<file path="src/rtl/multi_axis_position_tracker_if.sv">
// Bus bundle for the multi-axis step/dir position tracker: driver inputs,
// load/limit configuration and per-axis status outputs.
interface multi_axis_position_tracker_if #(
   parameter int NUM_AXES  = 5,
   parameter int POS_WIDTH = 32
);
   logic [NUM_AXES-1:0]           step;
   logic [NUM_AXES-1:0]           dir;
   logic [NUM_AXES-1:0]           enable;
   logic [NUM_AXES-1:0]           inversion;
   logic [NUM_AXES-1:0]           set_new;
   logic [NUM_AXES*POS_WIDTH-1:0] new_pos;
   logic [NUM_AXES*POS_WIDTH-1:0] soft_min;
   logic [NUM_AXES*POS_WIDTH-1:0] soft_max;
   logic [NUM_AXES-1:0]           limit_en;
   logic                          clear_flags;
   logic [NUM_AXES*POS_WIDTH-1:0] pos;
   logic [NUM_AXES-1:0]           moving;
   logic [NUM_AXES-1:0]           at_min;
   logic [NUM_AXES-1:0]           at_max;
   logic [NUM_AXES-1:0]           limit_hit;
   logic [NUM_AXES-1:0]           glitch;

   modport master (
      output step, dir, enable, inversion, set_new, new_pos,
             soft_min, soft_max, limit_en, clear_flags,
      input  pos, moving, at_min, at_max, limit_hit, glitch
   );

   modport slave (
      input  step, dir, enable, inversion, set_new, new_pos,
             soft_min, soft_max, limit_en, clear_flags,
      output pos, moving, at_min, at_max, limit_hit, glitch
   );
endinterface

</file>
<file path="src/rtl/multi_axis_position_tracker.sv">
// Per-axis step/dir position tracker with pulse-width qualification,
// soft limits, saturation, sticky flags and a motion idle timer.
//
// state    | meaning
// IDLE     | step low (or axis disabled), waiting for a rising step
// HIGH_CNT | step high, counting synchronised high cycles toward MIN_PULSE
// COUNTED  | step committed, waiting for step to return low
module multi_axis_position_tracker #(
   parameter int NUM_AXES      = 5,
   parameter int POS_WIDTH     = 32,
   parameter int SYNC_STAGES   = 2,
   parameter int MIN_PULSE     = 2,
   parameter int EN_ACTIVE_LOW = 1,
   parameter int IDLE_TIMEOUT  = 1000
) (
   input logic                        clk,
   input logic                        reset,
   multi_axis_position_tracker_if.slave bus
);

   localparam int CW = (MIN_PULSE > 1) ? $clog2(MIN_PULSE + 1) : 1;
   localparam int IW = $clog2(IDLE_TIMEOUT + 1);
   localparam logic signed [POS_WIDTH-1:0] POS_MAX = {1'b0, {(POS_WIDTH-1){1'b1}}};
   localparam logic signed [POS_WIDTH-1:0] POS_MIN = {1'b1, {(POS_WIDTH-1){1'b0}}};

   typedef enum logic [1:0] {IDLE, HIGH_CNT, COUNTED} state_t;

   logic [NUM_AXES-1:0] step_q [SYNC_STAGES];
   logic [NUM_AXES-1:0] dir_q  [SYNC_STAGES];
   logic [NUM_AXES-1:0] en_q   [SYNC_STAGES];
   logic [NUM_AXES-1:0] step_s, dir_s, en_s, axis_en;

   state_t  state [NUM_AXES];
   state_t  nstate [NUM_AXES];
   logic [CW-1:0] cnt [NUM_AXES];
   logic [CW-1:0] ncnt [NUM_AXES];
   logic [NUM_AXES-1:0] commit, glitch_ev;

   logic signed [POS_WIDTH-1:0] pos_r   [NUM_AXES];
   logic signed [POS_WIDTH-1:0] pos_nxt [NUM_AXES];
   logic signed [POS_WIDTH-1:0] smin    [NUM_AXES];
   logic signed [POS_WIDTH-1:0] smax    [NUM_AXES];
   logic signed [POS_WIDTH-1:0] newp    [NUM_AXES];
   logic [NUM_AXES-1:0] up, blocked, lim_ev;

   logic [NUM_AXES-1:0] moving_r, lim_hit_r, glitch_r;
   logic [IW-1:0]       idle_cnt [NUM_AXES];

   always_ff @(posedge clk or negedge reset) begin
      if (!reset) begin
         for (int s = 0; s < SYNC_STAGES; s++) begin
            step_q[s] <= '0;
            dir_q[s]  <= '0;
            en_q[s]   <= '0;
         end
      end else begin
         step_q[0] <= bus.step;
         dir_q[0]  <= bus.dir;
         en_q[0]   <= bus.enable;
         for (int s = 1; s < SYNC_STAGES; s++) begin
            step_q[s] <= step_q[s-1];
            dir_q[s]  <= dir_q[s-1];
            en_q[s]   <= en_q[s-1];
         end
      end
   end

   assign step_s  = step_q[SYNC_STAGES-1];
   assign dir_s   = dir_q[SYNC_STAGES-1];
   assign en_s    = en_q[SYNC_STAGES-1];
   assign axis_en = (EN_ACTIVE_LOW != 0) ? ~en_s : en_s;

   for (genvar g = 0; g < NUM_AXES; g++) begin : g_slice
      assign smin[g] = bus.soft_min[g*POS_WIDTH +: POS_WIDTH];
      assign smax[g] = bus.soft_max[g*POS_WIDTH +: POS_WIDTH];
      assign newp[g] = bus.new_pos[g*POS_WIDTH +: POS_WIDTH];
   end

   always_ff @(posedge clk or negedge reset) begin
      if (!reset) begin
         for (int i = 0; i < NUM_AXES; i++) begin
            state[i] <= IDLE;
            cnt[i]   <= '0;
         end
      end else begin
         state <= nstate;
         cnt   <= ncnt;
      end
   end

   always_comb begin
      commit    = '0;
      glitch_ev = '0;
      for (int i = 0; i < NUM_AXES; i++) begin
         nstate[i] = state[i];
         ncnt[i]   = cnt[i];
         if (!axis_en[i]) begin
            nstate[i] = IDLE;
            ncnt[i]   = '0;
         end else begin
            case (state[i])
               IDLE: if (step_s[i]) begin
                  if (MIN_PULSE == 1) begin
                     commit[i] = 1'b1;
                     nstate[i] = COUNTED;
                  end else begin
                     nstate[i] = HIGH_CNT;
                     ncnt[i]   = CW'(1);
                  end
               end
               HIGH_CNT: if (step_s[i]) begin
                  if (cnt[i] == CW'(MIN_PULSE - 1)) begin
                     commit[i] = 1'b1;
                     nstate[i] = COUNTED;
                     ncnt[i]   = '0;
                  end else begin
                     ncnt[i] = cnt[i] + CW'(1);
                  end
               end else begin
                  glitch_ev[i] = 1'b1;
                  nstate[i]    = IDLE;
                  ncnt[i]      = '0;
               end
               COUNTED: if (!step_s[i]) nstate[i] = IDLE;
               default: nstate[i] = IDLE;
            endcase
         end
      end
   end

   // A load always beats a coincident commit; the step is simply lost.
   always_comb begin
      up      = '0;
      blocked = '0;
      lim_ev  = '0;
      for (int i = 0; i < NUM_AXES; i++) begin
         pos_nxt[i] = pos_r[i];
         up[i]      = dir_s[i] ^ bus.inversion[i];
         if (bus.limit_en[i])
            blocked[i] = up[i] ? (pos_r[i] >= smax[i]) : (pos_r[i] <= smin[i]);
         else
            blocked[i] = up[i] ? (pos_r[i] == POS_MAX) : (pos_r[i] == POS_MIN);
         if (bus.set_new[i]) begin
            pos_nxt[i] = newp[i];
         end else if (commit[i]) begin
            if (blocked[i]) lim_ev[i] = 1'b1;
            else if (up[i]) pos_nxt[i] = pos_r[i] + POS_WIDTH'(1);
            else            pos_nxt[i] = pos_r[i] - POS_WIDTH'(1);
         end
      end
   end

   always_ff @(posedge clk or negedge reset) begin
      if (!reset) begin
         for (int i = 0; i < NUM_AXES; i++) begin
            pos_r[i]    <= '0;
            idle_cnt[i] <= '0;
         end
         moving_r  <= '0;
         lim_hit_r <= '0;
         glitch_r  <= '0;
      end else begin
         pos_r     <= pos_nxt;
         lim_hit_r <= lim_ev | (lim_hit_r & ~{NUM_AXES{bus.clear_flags}});
         glitch_r  <= glitch_ev | (glitch_r & ~{NUM_AXES{bus.clear_flags}});
         for (int i = 0; i < NUM_AXES; i++) begin
            if (commit[i] && !bus.set_new[i]) begin
               moving_r[i] <= 1'b1;
               idle_cnt[i] <= IW'(IDLE_TIMEOUT);
            end else if (moving_r[i]) begin
               if (idle_cnt[i] == IW'(1)) begin
                  moving_r[i] <= 1'b0;
                  idle_cnt[i] <= '0;
               end else begin
                  idle_cnt[i] <= idle_cnt[i] - IW'(1);
               end
            end
         end
      end
   end

   always_comb begin
      bus.pos    = '0;
      bus.at_min = '0;
      bus.at_max = '0;
      for (int i = 0; i < NUM_AXES; i++) begin
         bus.pos[i*POS_WIDTH +: POS_WIDTH] = pos_r[i];
         bus.at_min[i] = bus.limit_en[i] && (pos_r[i] == smin[i]);
         bus.at_max[i] = bus.limit_en[i] && (pos_r[i] == smax[i]);
      end
   end

   assign bus.moving    = moving_r;
   assign bus.limit_hit = lim_hit_r;
   assign bus.glitch    = glitch_r;

endmodule
</file>
<file path="src/flat_wrapper.sv">
// flat-port wrapper written by rule: the top's interface ports become plain ports
module multi_axis_position_tracker_flat 
#(
   parameter int NUM_AXES      = 5,
   parameter int POS_WIDTH     = 32,
   parameter int SYNC_STAGES   = 2,
   parameter int MIN_PULSE     = 2,
   parameter int EN_ACTIVE_LOW = 1,
   parameter int IDLE_TIMEOUT  = 1000
)
  (clk, reset, bus_step, bus_dir, bus_enable, bus_inversion, bus_set_new, bus_new_pos, bus_soft_min, bus_soft_max, bus_limit_en, bus_clear_flags, bus_pos, bus_moving, bus_at_min, bus_at_max, bus_limit_hit, bus_glitch);
  multi_axis_position_tracker_if #(.NUM_AXES(NUM_AXES), .POS_WIDTH(POS_WIDTH)) bus_i ();
  input logic clk;
  input logic reset;
  input wire logic [$bits(bus_i.step)-1:0] bus_step;
  input wire logic [$bits(bus_i.dir)-1:0] bus_dir;
  input wire logic [$bits(bus_i.enable)-1:0] bus_enable;
  input wire logic [$bits(bus_i.inversion)-1:0] bus_inversion;
  input wire logic [$bits(bus_i.set_new)-1:0] bus_set_new;
  input wire logic [$bits(bus_i.new_pos)-1:0] bus_new_pos;
  input wire logic [$bits(bus_i.soft_min)-1:0] bus_soft_min;
  input wire logic [$bits(bus_i.soft_max)-1:0] bus_soft_max;
  input wire logic [$bits(bus_i.limit_en)-1:0] bus_limit_en;
  input wire logic [$bits(bus_i.clear_flags)-1:0] bus_clear_flags;
  output wire logic [$bits(bus_i.pos)-1:0] bus_pos;
  output wire logic [$bits(bus_i.moving)-1:0] bus_moving;
  output wire logic [$bits(bus_i.at_min)-1:0] bus_at_min;
  output wire logic [$bits(bus_i.at_max)-1:0] bus_at_max;
  output wire logic [$bits(bus_i.limit_hit)-1:0] bus_limit_hit;
  output wire logic [$bits(bus_i.glitch)-1:0] bus_glitch;
  assign bus_i.step = bus_step;
  assign bus_i.dir = bus_dir;
  assign bus_i.enable = bus_enable;
  assign bus_i.inversion = bus_inversion;
  assign bus_i.set_new = bus_set_new;
  assign bus_i.new_pos = bus_new_pos;
  assign bus_i.soft_min = bus_soft_min;
  assign bus_i.soft_max = bus_soft_max;
  assign bus_i.limit_en = bus_limit_en;
  assign bus_i.clear_flags = bus_clear_flags;
  assign bus_pos = bus_i.pos;
  assign bus_moving = bus_i.moving;
  assign bus_at_min = bus_i.at_min;
  assign bus_at_max = bus_i.at_max;
  assign bus_limit_hit = bus_i.limit_hit;
  assign bus_glitch = bus_i.glitch;
  multi_axis_position_tracker #(.NUM_AXES(NUM_AXES), .POS_WIDTH(POS_WIDTH), .SYNC_STAGES(SYNC_STAGES), .MIN_PULSE(MIN_PULSE), .EN_ACTIVE_LOW(EN_ACTIVE_LOW), .IDLE_TIMEOUT(IDLE_TIMEOUT)) u_core (.clk(clk), .reset(reset), .bus(bus_i));
endmodule
</file>
<file path="config.mk">
export PLATFORM = ihp-sg13g2
export DESIGN_NAME = multi_axis_position_tracker_flat
export DESIGN_NICKNAME = d
export VERILOG_FILES = /design/src/rtl/multi_axis_position_tracker_if.sv /design/src/rtl/multi_axis_position_tracker.sv /design/src/flat_wrapper.sv
export SDC_FILE = /design/constraint.sdc
export NUM_CORES = 1
export LEC_CHECK = 0
export ABC_AREA = 1
export BUFFER_PORTS_ARGS = -buffer_cell sg13g2_buf_4
export CORE_MARGIN = 22
export CORE_UTILIZATION = 35
export CTS_CLUSTER_DIAMETER = 30
export DETAILED_ROUTE_END_ITERATION = 12
export PLACE_DENSITY = 0.63
export SYNTH_ARGS = -nofsm -noshare
export SYNTH_HDL_FRONTEND = slang
export SYNTH_SLANG_ARGS = --single-unit
</file>
<file path="constraint.sdc">
create_clock -name clk -period 2.07 [get_ports clk]
set_clock_uncertainty 0.1 [all_clocks]
set_input_delay 0 -clock clk [delete_from_list [all_inputs] [get_ports clk]]
set_output_delay 0 -clock clk [all_outputs]
set_load 0.02 [all_outputs]
</file>
==> metrics, run 1 <==
status complete, but fails checks; violated checks max-fanout violations, negative setup slack; largest net degree at the start of global routing 17; Final WS setup -0.186 ns; Synth area leaders dfrbpq_1, nand2_1, xnor2_1; CP arrival 2.39 ns; FF+latch count, synth 275; slowest CP cell dfrbpq_2; Max IR drop VDD 0.0107 V; Switch Pwr 0.00919 W; Lkg Pwr 4440 nW; clock buffer count from CTS 116; crit-path most repeated cell nand2_2; post-synth cell types 38; worst-skew pair later-pin latency 0.37 ns; Post-synth top flop dfrbpq_1; Fillers 7736; power density over cell area 393 nW/µm²; hold-critical path depth 0; core region area 140000 µm²; die area 176000 µm²; n_taps 0; P&R area growth vs syn 64.9%; drt pass-1 iters 6; row cnt 99; Worst-Margin Slew 0.410 ns; sequential share of the synthesized area 27.3%; Die H 420 µm; Seq pwr share 27.8%; Metal3 wire len 78400 µm; htree depth 4; share of cells above drive strength 1 25.6%; Clk network pwr share 40.1%; Combinational Power Share 32.1%; die width 420 µm; CTS tree built; final hold violation count 0; # IOs 698; reg2reg path depth 28; clk root buf buf_16; slew margin rel. 83.6%; diode count 0; dominant cell type by area after synthesis dfrbpq_1; sw frac 28.7%; CTS Buffer Depth 3; final cycle utilization of the critical path 109%; Remaining Overflow, GRT 0; placed insts 5756; initial drt markers 2426; Place WS -0.194 ns; Fmax 443 MHz; total clock sinks 275; proportion of netlist area held by the largest area contributor 27.3%; nature of the critical path endpoint flip-flop; Int Pwr 0.0228 W; wire per inst 26.9 µm; Detail Route Antenna Nets 0; cells after synthesis 4364; crit-path max FO 5; final setup vio count 159; most common cell after layout, fill and taps aside buf_1; drt total wl 178000 µm; Pins Over Slew Limit 0; Crit Path Class flip-flop to flip-flop; effective utilization at floorplan 35.2%; Clock transition at path regs 0.02 ns; crit start category flip-flop; Net count, final 7028; synth warn 1; synthesized cell area 49400 µm²; Metal2 WL 87900 µm; Post-Syn Nets 4877; dpl hpwl 141000 µm; Placer Congestion 0.612; worst endpoint required time 2.20 ns; synthesized area per cell 11.3 µm²; first-pass GRT wire length 259000 µm; Final Cell Area 81400 µm²; fin cells 6596; via/cell ratio 5.59; CP peak stage delay 0.19 ns; pins over their fanout limit 1; commonest non-fill, non-tap cells in the layout buf_1, buf_4, inv_1; All-Layer GR Usage 12.6%; Tmin final 2.26 ns; WL Metal4 10900 µm; DR vias 36.9k; initial antenna violation count 1; vias in the first global route 35.8k; DRC violations left 0; RSZ-0062 raised after global routing true; dpl cell area 64400 µm²; Worst Hold Class flip-flop to flip-flop; MaxCap Viol Count 0; port buffer count 697
-- worst max-delay path: cells and delay by family, from the launching register on --
family          cells  cell delay, ns
simple gates       19            1.21
buf+inv             8            0.59
flops               1            0.19
compound gates      1            0.08
-- synthesized netlist by cell type (7+ instances only) --
library cell    n
nor4_1         43
nand3b_1       27
nand2b_1       92
nor3_1        103
nor2_1        509
a21oi_1       275
nand2_2       126
nor2_2         10
nor2b_1        69
a22oi_1       157
inv_1         686
buf_16          7
xor2_1         31
buf_2          42
xnor2_1       276
nand3_1       197
buf_4          22
a21o_1          9
buf_8          40
a221oi_1       22
buf_1         161
dfrbpq_1      275
nand4_1        57
inv_2          16
o21ai_1       338
and3_1         10
nand2_1       682
and2_1         51
-- area by class of cell --
cell class,count,area (µm²),area share [%]
Multi-Input combinational cell,3108,30300,37.2
Timing Repair Buffer,2305,26800,33.0
Sequential cell,275,13500,16.6
Clock buffer,144,6210,7.62
Inverter,709,4140,5.08
Clock inverter,55,379,0.466
-- layer usage --
metal | GRT usage [%] | vias up | share of wire (%)
Metal1 | - | 18500 | -
Metal5 | 0.0940 | - | 0.28
Metal4 | 0.446 | 36 | 6.2
Metal2 | 30.5 | 16800 | 49
Metal3 | 20.4 | 1531 | 44
-- logic make-up after synthesis --
| group | share of synthesized area, % |
|---|---|
| buffers and inverters | 14.3 |
| AOI/OAI and AO/OA | 15.8 |
| xor gates and xnor gates | 9.02 |
| and+or+nand+nor | 33.6 |
| DFF | 27.3 |
-- registers in the layout, summed over array words and instances (netlist names), 10 cells and up --
signal and count:
u_core.idle_cnt 50, u_core.state 10, u_core.cnt 10, u_core.bus.pos 160
-- power by group through the flow --
stage	registers, W	clock network (W)	logic (W)
CTS	0.00887	0.0128	0.00960
floorplan	0.00885	0	0.00501
global placement	0.00887	0	0.00846
global route	0.00899	0.0132	0.0112
finish	0.00890	0.0128	0.0103
detailed placement	0.00889	0	0.00854
-- stage by stage --
| stage | hold slack, ns | power (W) | util, % | TNS, ns |
|---|---|---|---|---|
| global placement | -0.00798 | 0.0173 | 45.8 | -5.83 |
| finish | 0.0906 | 0.0320 | 58.0 | -16.21 |
| detailed placement | -0.00789 | 0.0174 | 45.8 | -15.68 |
| floorplan | -0.0678 | 0.0139 | - | 0 |
| CTS | 0.0148 | 0.0313 | 56.2 | -1.74 |
| global route | 0.00137 | 0.0334 | 58.0 | -37.88 |
-- path summary, 6_finish.rpt --
path,to,from,slack (ns)
hold reg to reg,u_core.en_s[0],u_core.en_q[5],0.09
max in group asynchronous,u_core.bus.pos[116],reset,0.93
hold / removal,u_core.en_s[0],u_core.en_q[5],0.09
setup / recovery,u_core.bus.pos[82],u_core.dir_s[2],-0.19
min in group asynchronous,u_core.bus.pos[10],reset,0.19
setup reg to reg,u_core.bus.pos[82],u_core.dir_s[2],-0.19
-- timing repair --
action	CTS	global route
setup endpoints to repair	159	171
setup buffers	341	117
hold buffers	232	13
gates cloned	0	0
hold endpoints to repair	236	12
gates resized for setup	290	339
pin swaps	134	200
Power figures use the tool's default switching activity.
==> run 2, diff against run 1 <==
CTS_BUF_LIST = sg13g2_buf_16   (was unset)
==> run 2 against run 1 <==
  * The run still ends with max-fanout violations, negative setup slack unresolved
  * Global-route usage is 0.070 points lower
  * Worst hold slack lost 0.0086 ns
  * Cell count grew 0.49%
  * Critical path type unchanged
  * Critical endpoint is now u_core.bus.pos[89]
  * Largest cell class unchanged
  * Highest routed layer unchanged
==> metrics, run 2 (synthesis gave the netlist of run 1 again) <==
status complete, but fails checks (unchanged); violated checks max-fanout violations, negative setup slack (unchanged); reg2reg path depth 26 (was 28); CTS Buffer Depth 3 (unchanged); nature of the critical path endpoint flip-flop (unchanged); area occupied by multi-input gates 30300 µm² (about the same); crit-path max FO 6 (was 5); commonest non-fill, non-tap cells in the layout buf_1, buf_4, inv_1 (unchanged); Remaining Overflow, GRT 0 (unchanged); final setup vio count 158 (was 159); Max IR drop VDD 0.0103 V (was 0.0107 V); htree depth 4 (unchanged); worst endpoint required time 2.20 ns (about the same); Tmin final 2.38 ns (was 2.26 ns); crit start category flip-flop (unchanged); diode count 0 (unchanged); largest net degree at the start of global routing 17 (unchanged); dpl cell area 64400 µm² (unchanged); CP arrival 2.51 ns (was 2.39 ns); Detail Route Antenna Nets 0 (unchanged); core region area 140000 µm² (unchanged); port buffer count 697 (unchanged); RSZ-0062 raised after global routing true (unchanged); MaxCap Viol Count 0 (unchanged); Clock transition at path regs 0.02 ns (about the same); Final WS setup -0.312 ns (was -0.186 ns); Worst-Margin Slew 0.312 ns (was 0.410 ns); hold-critical path depth 2 (was 0); number of flip-flops in the largest register 160 (unchanged); DRC violations left 0 (unchanged); wire per inst 26.8 µm (was 26.9 µm); hold slack final 0.0820 ns (was 0.0906 ns); via/cell ratio 5.56 (was 5.59); Fmax 420 MHz (was 443 MHz); Worst Hold Class input pin to flip-flop (was flip-flop to flip-flop); clock buffer count from CTS 116 (unchanged); P&R area growth vs syn 64.7% (was 64.9%); sequential cell area 13500 µm² (unchanged); vias in the first global route 35.7k (was 35.8k); Final Cell Area 81300 µm² (was 81400 µm²); row cnt 99 (unchanged); Fillers 7770 (was 7736); Post-Route Utilization 57.9% (was 58.0%); slew margin rel. 87.6% (was 83.6%); drt pass-1 iters 4 (was 6); All-Layer GR Usage 12.5% (was 12.6%); power density over cell area 388 nW/µm² (was 393 nW/µm²); worst-skew pair later-pin latency 0.37 ns (about the same); share of cells above drive strength 1 25.6% (about the same); Crit Path Class flip-flop to flip-flop (unchanged); first-pass GRT wire length 257000 µm (was 259000 µm); drt total wl 178000 µm (about the same); die width 420 µm (unchanged); CTS tree built (unchanged); DR vias 36.9k (about the same); Final TNS setup -15.84 ns (was -16.21 ns); n_taps 0 (unchanged); die area 176000 µm² (unchanged); Placer Congestion 0.612 (unchanged); initial antenna violation count 1 (unchanged); pins over their fanout limit 1 (unchanged); Place WS -0.194 ns (unchanged); final cycle utilization of the critical path 115% (was 109%); dpl hpwl 141000 µm (unchanged); Pins Over Slew Limit 0 (unchanged); Die H 420 µm (unchanged); initial drt markers 2327 (was 2426); final hold violation count 0 (unchanged); clk root buf buf_16 (unchanged); total clock sinks 275 (unchanged); most common cell after layout, fill and taps aside buf_1 (unchanged); # IOs 698 (unchanged); effective utilization at floorplan 35.2% (unchanged); Net count, final 7060 (was 7028); Lkg Pwr 4430 nW (was 4440 nW)
## run 2: changes by cell type in the layout (fill, tap and decap cells not counted), moves of 3 or more
cell     previous run  this run
buf_1            1146      1178
buf_2              91       101
buf_8              88        66
inv_2              72        75
inv_4              16        29
nand2_1           489       486
nand2_2           319       322
nor2_1            429       426
nor2_2             90        93
## run 2: report_power, final
part	switching, W	internal, W
combinational	0.00543	0.00486
clock	0.00319	0.00918
sequential	0.000588	0.00831
total	0.00921	0.0224
## run 2: critical path, cell delays in order, from the launching register on
cell	delay [ns]
dfrbpq_2	0.19
inv_2	0.04
nand2_2	0.04
nand2_2	0.10
buf_8	0.12
buf_16	0.08
buf_16	0.07
xnor2_1	0.12
inv_1	0.08
buf_1	0.08
buf_1	0.07
buf_1	0.07
buf_1	0.07
buf_1	0.07
buf_1	0.07
buf_1	0.07
buf_1	0.08
buf_1	0.08
buf_1	0.08
buf_1	0.08
buf_1	0.09
buf_1	0.08
buf_1	0.09
buf_1	0.08
nand3_1	0.08
nand3_1	0.06
nand2_1	0.05
## run 2: worst paths after layout
| path | slack [ns] | startpoint | endpoint |
|---|---|---|---|
| max | -0.31 | u_core.dir_s[2] | u_core.bus.pos[89] |
| min | 0.08 | bus_step[2] | u_core.step_q[7] |
| max reg2reg | -0.31 | u_core.dir_s[2] | u_core.bus.pos[89] |
| min reg2reg | 0.09 | u_core.step_q[7] | u_core.step_s[2] |
| max in group asynchronous | 0.93 | reset | u_core.bus.pos[121] |
| min in group asynchronous | 0.20 | reset | u_core.bus.pos[10] |
## run 2: cell type report
class,count,area share (%)
Multi-Input combinational cell,3108,37.3
Timing Repair Buffer,2337,33.2
Sequential cell,275,16.6
Clock buffer,129,7.19
Inverter,709,5.04
Clock inverter,70,0.667
## run 2: through the flow
step | power, W | cells
2_1_floorplan | 0.0139 | 4364
3_3_place_gp | 0.0173 | 5756
3_5_place_dp | 0.0174 | 5756
4_1_cts | 0.0308 | 6497
5_1_grt | 0.0329 | 6628
6_report | 0.0316 | 6628
## run 2: per-layer routing
layer,wire (µm),global-route usage (%),vias up
Metal5,555,0.123,-
Metal4,10400,0.470,18
Metal3,78400,20.3,1435
Metal2,88400,30.2,16800
Metal1,-,-,18600
## run 2: timing repair
action	4_1_cts	5_1_grt
pin swaps	122	231
setup buffers	317	177
gates resized for setup	282	345
setup endpoints to repair	159	170
hold buffers	232	11
hold endpoints to repair	236	11
==> run 3, diff against run 2 <==
CORE_ASPECT_RATIO = 1.2   (was unset)
==> run 3 against run 2 <==
  * The run still ends with max-fanout violations, negative setup slack unresolved
  * Design area down 3.7%
  * Worst setup slack better by 0.067 ns
  * Die area about the same
  * Global-route usage down 0.45 points
  * Register-to-register slack better by 0.07 ns
  * Via count down 4.6%
==> metrics, run 3 (synthesis gave the netlist of run 1 again) <==
status complete, but fails checks (unchanged); violated checks max-fanout violations, negative setup slack (unchanged); Worst Hold Class input pin to flip-flop (unchanged); fin cells 6409 (was 6628); wire per inst 26.4 µm (was 26.8 µm); CTS tree built (unchanged); Clock transition at path regs 0.02 ns (about the same); final setup vio count 146 (was 158); die width 387 µm (was 420 µm); GR Util Metal2 29.2% (was 30.2%); effective utilization at floorplan 35.3% (was 35.2%); placed insts 5722 (was 5756); dpl hpwl 139000 µm (was 141000 µm); P&R area growth vs syn 58.5% (was 64.7%); Max IR drop VDD 0.0220 V (was 0.0103 V); most common cell after layout, fill and taps aside buf_1 (unchanged); row cnt 108 (was 99); clock buffer count from CTS 112 (was 116); diode count 0 (unchanged); htree depth 4 (unchanged); GR Util Metal3 19.7% (was 20.3%); MaxCap Viol Count 0 (unchanged); worst-skew pair later-pin latency 0.35 ns (was 0.37 ns); Detail Route Antenna Nets 0 (unchanged); drt total wl 169000 µm (was 178000 µm); CTS Buffer Depth 3 (unchanged); global routing usage on Metal4 0.400% (was 0.470%); first-pass GRT wire length 247000 µm (was 257000 µm); core region area 140000 µm² (about the same); # IOs 698 (unchanged); end of the critical path u_core.bus.pos[40] (was u_core.bus.pos[89]); Place WS -0.205 ns (was -0.194 ns); worst endpoint required time 2.17 ns (was 2.20 ns); WL Metal4 9000 µm (was 10400 µm); reg2reg path depth 25 (was 26); Worst-Margin Slew 0.323 ns (was 0.312 ns); die area 176000 µm² (about the same); slew margin rel. 87.1% (was 87.6%); Final TNS setup -13.73 ns (was -15.84 ns); number of flip-flops in the largest register 160 (unchanged); Crit. Startpoint u_core.bus.pos[33] (was u_core.dir_s[2]); Fillers 8085 (was 7770); total clock sinks 275 (unchanged); Fmax 432 MHz (was 420 MHz); crit start category flip-flop (unchanged); clk root buf buf_16 (unchanged); commonest non-fill, non-tap cells in the layout buf_1, buf_4, inv_1 (unchanged); Placer Congestion 0.586 (was 0.612); r2r setup slk -0.24 ns (was -0.31 ns); drt pass-1 iters 5 (was 4); pins over their fanout limit 1 (unchanged); hold slack final 0.0875 ns (was 0.0820 ns); Crit Path Class flip-flop to flip-flop (unchanged); Tmin final 2.31 ns (was 2.38 ns); DR vias 35.2k (was 36.9k); vias in the first global route 34.9k (was 35.7k); Die H 455 µm (was 420 µm); Metal3 wire len 74900 µm (was 78400 µm); Remaining Overflow, GRT 0 (unchanged); share of cells above drive strength 1 24.7% (was 25.6%); CP arrival 2.41 ns (was 2.51 ns); RSZ-0062 raised after global routing true (unchanged); crit-path max FO 4 (was 6); Final WS setup -0.244 ns (was -0.312 ns); All-Layer GR Usage 12.1% (was 12.5%); power density over cell area 379 nW/µm² (was 388 nW/µm²); Pins Over Slew Limit 0 (unchanged); final hold violation count 0 (unchanged); total chip power 0.0297 W (was 0.0316 W); DRC violations left 0 (unchanged); n_taps 0 (unchanged); GRT busiest layer Metal2 (unchanged); port buffer count 697 (unchanged); initial drt markers 2192 (was 2327); RR Endpoint u_core.bus.pos[40] (was u_core.bus.pos[89]); Net count, final 6854 (was 7060); largest net degree at the start of global routing 17 (unchanged); Lkg Pwr 4490 nW (was 4430 nW); initial antenna violation count 0 (was 1); via/cell ratio 5.49 (was 5.56); final cycle utilization of the critical path 112% (was 115%); Critical R2R Launch u_core.bus.pos[33] (was u_core.dir_s[2]); Metal2 WL 85400 µm (was 88400 µm); nature of the critical path endpoint flip-flop (unchanged)
[run 3: worst min path at each step]
stage | from | to | slack [ns] | cells after the start
floorplan | bus_dir[0] | u_core.dir_q[5] | -0.07 | 0
global route | bus_limit_en[1] | u_core.bus.limit_hit[1] | 0.05 | 8
global placement | bus_dir[3] | u_core.dir_q[8] | -0.008 | 1
CTS | bus_enable[3] | u_core.en_q[8] | 0.002 | 2
finish | bus_limit_en[1] | u_core.bus.limit_hit[1] | 0.09 | 8
detailed placement | bus_enable[4] | u_core.en_q[9] | -0.007 | 1
[run 3: metal layers]
layer,vias up,share of wire [%]
Metal4,15,5.3
Metal3,1217,44
Metal5,-,0.064
Metal1,18100,-
Metal2,15800,50
[run 3: timing repair]
action / 4_1_cts / 5_1_grt
resized for setup: 224 / 317
pin swaps: 99 / 172
cloned: 0 / 0
hold buffers: 226 / 2
endpoints found under the setup margin: 158 / 173
setup buffers: 225 / 120
endpoints found under the hold margin: 212 / 2
[run 3: area by class of cell]
cell class	count	area [µm²]	share of cell area, %
Multi-Input combinational cell	3108	30100	38.5
Timing Repair Buffer	2135	24900	31.8
Sequential cell	275	13500	17.3
Clock buffer	113	5130	6.55
Inverter	709	4070	5.20
Clock inverter	69	521	0.665
[run 3: stage by stage]
| step | utilization (%) | area, µm² |
|---|---|---|
| after floorplan | - | 49400 |
| after global placement | 45.8 | 64000 |
| after detailed placement | 45.8 | 64000 |
| after CTS | 54.4 | 76100 |
| after global routing | 56.0 | 78300 |
| final | 56.0 | 78300 |
[run 3: worst max-delay path: stages, from the launching register on]
cell and delay [ns]:
dfrbpq_2 0.21, inv_4 0.03, buf_1 0.06, a22oi_1 0.12, nand2_2 0.09, nand3_1 0.06, o21ai_1 0.05, nand2_1 0.05
nand2_2 0.05, a21oi_2 0.07, nor2_2 0.04, o21ai_1 0.12, and2_1 0.12, o21ai_1 0.12, nand2_1 0.07, nand2_2 0.07
nand2_2 0.04, nand2b_1 0.07, nand2_2 0.05, nand3_1 0.14, nand2_2 0.09, buf_1 0.10, buf_8 0.09, buf_16 0.07
nand2_2 0.03, o21ai_1 0.05
[run 3: where the power goes]
group	switching, W	total [W]	internal, W
combinational	0.00521	0.00981	0.00460
clock	0.00294	0.0110	0.00807
sequential	0.000543	0.00885	0.00831
total	0.00869	0.0297	0.0210
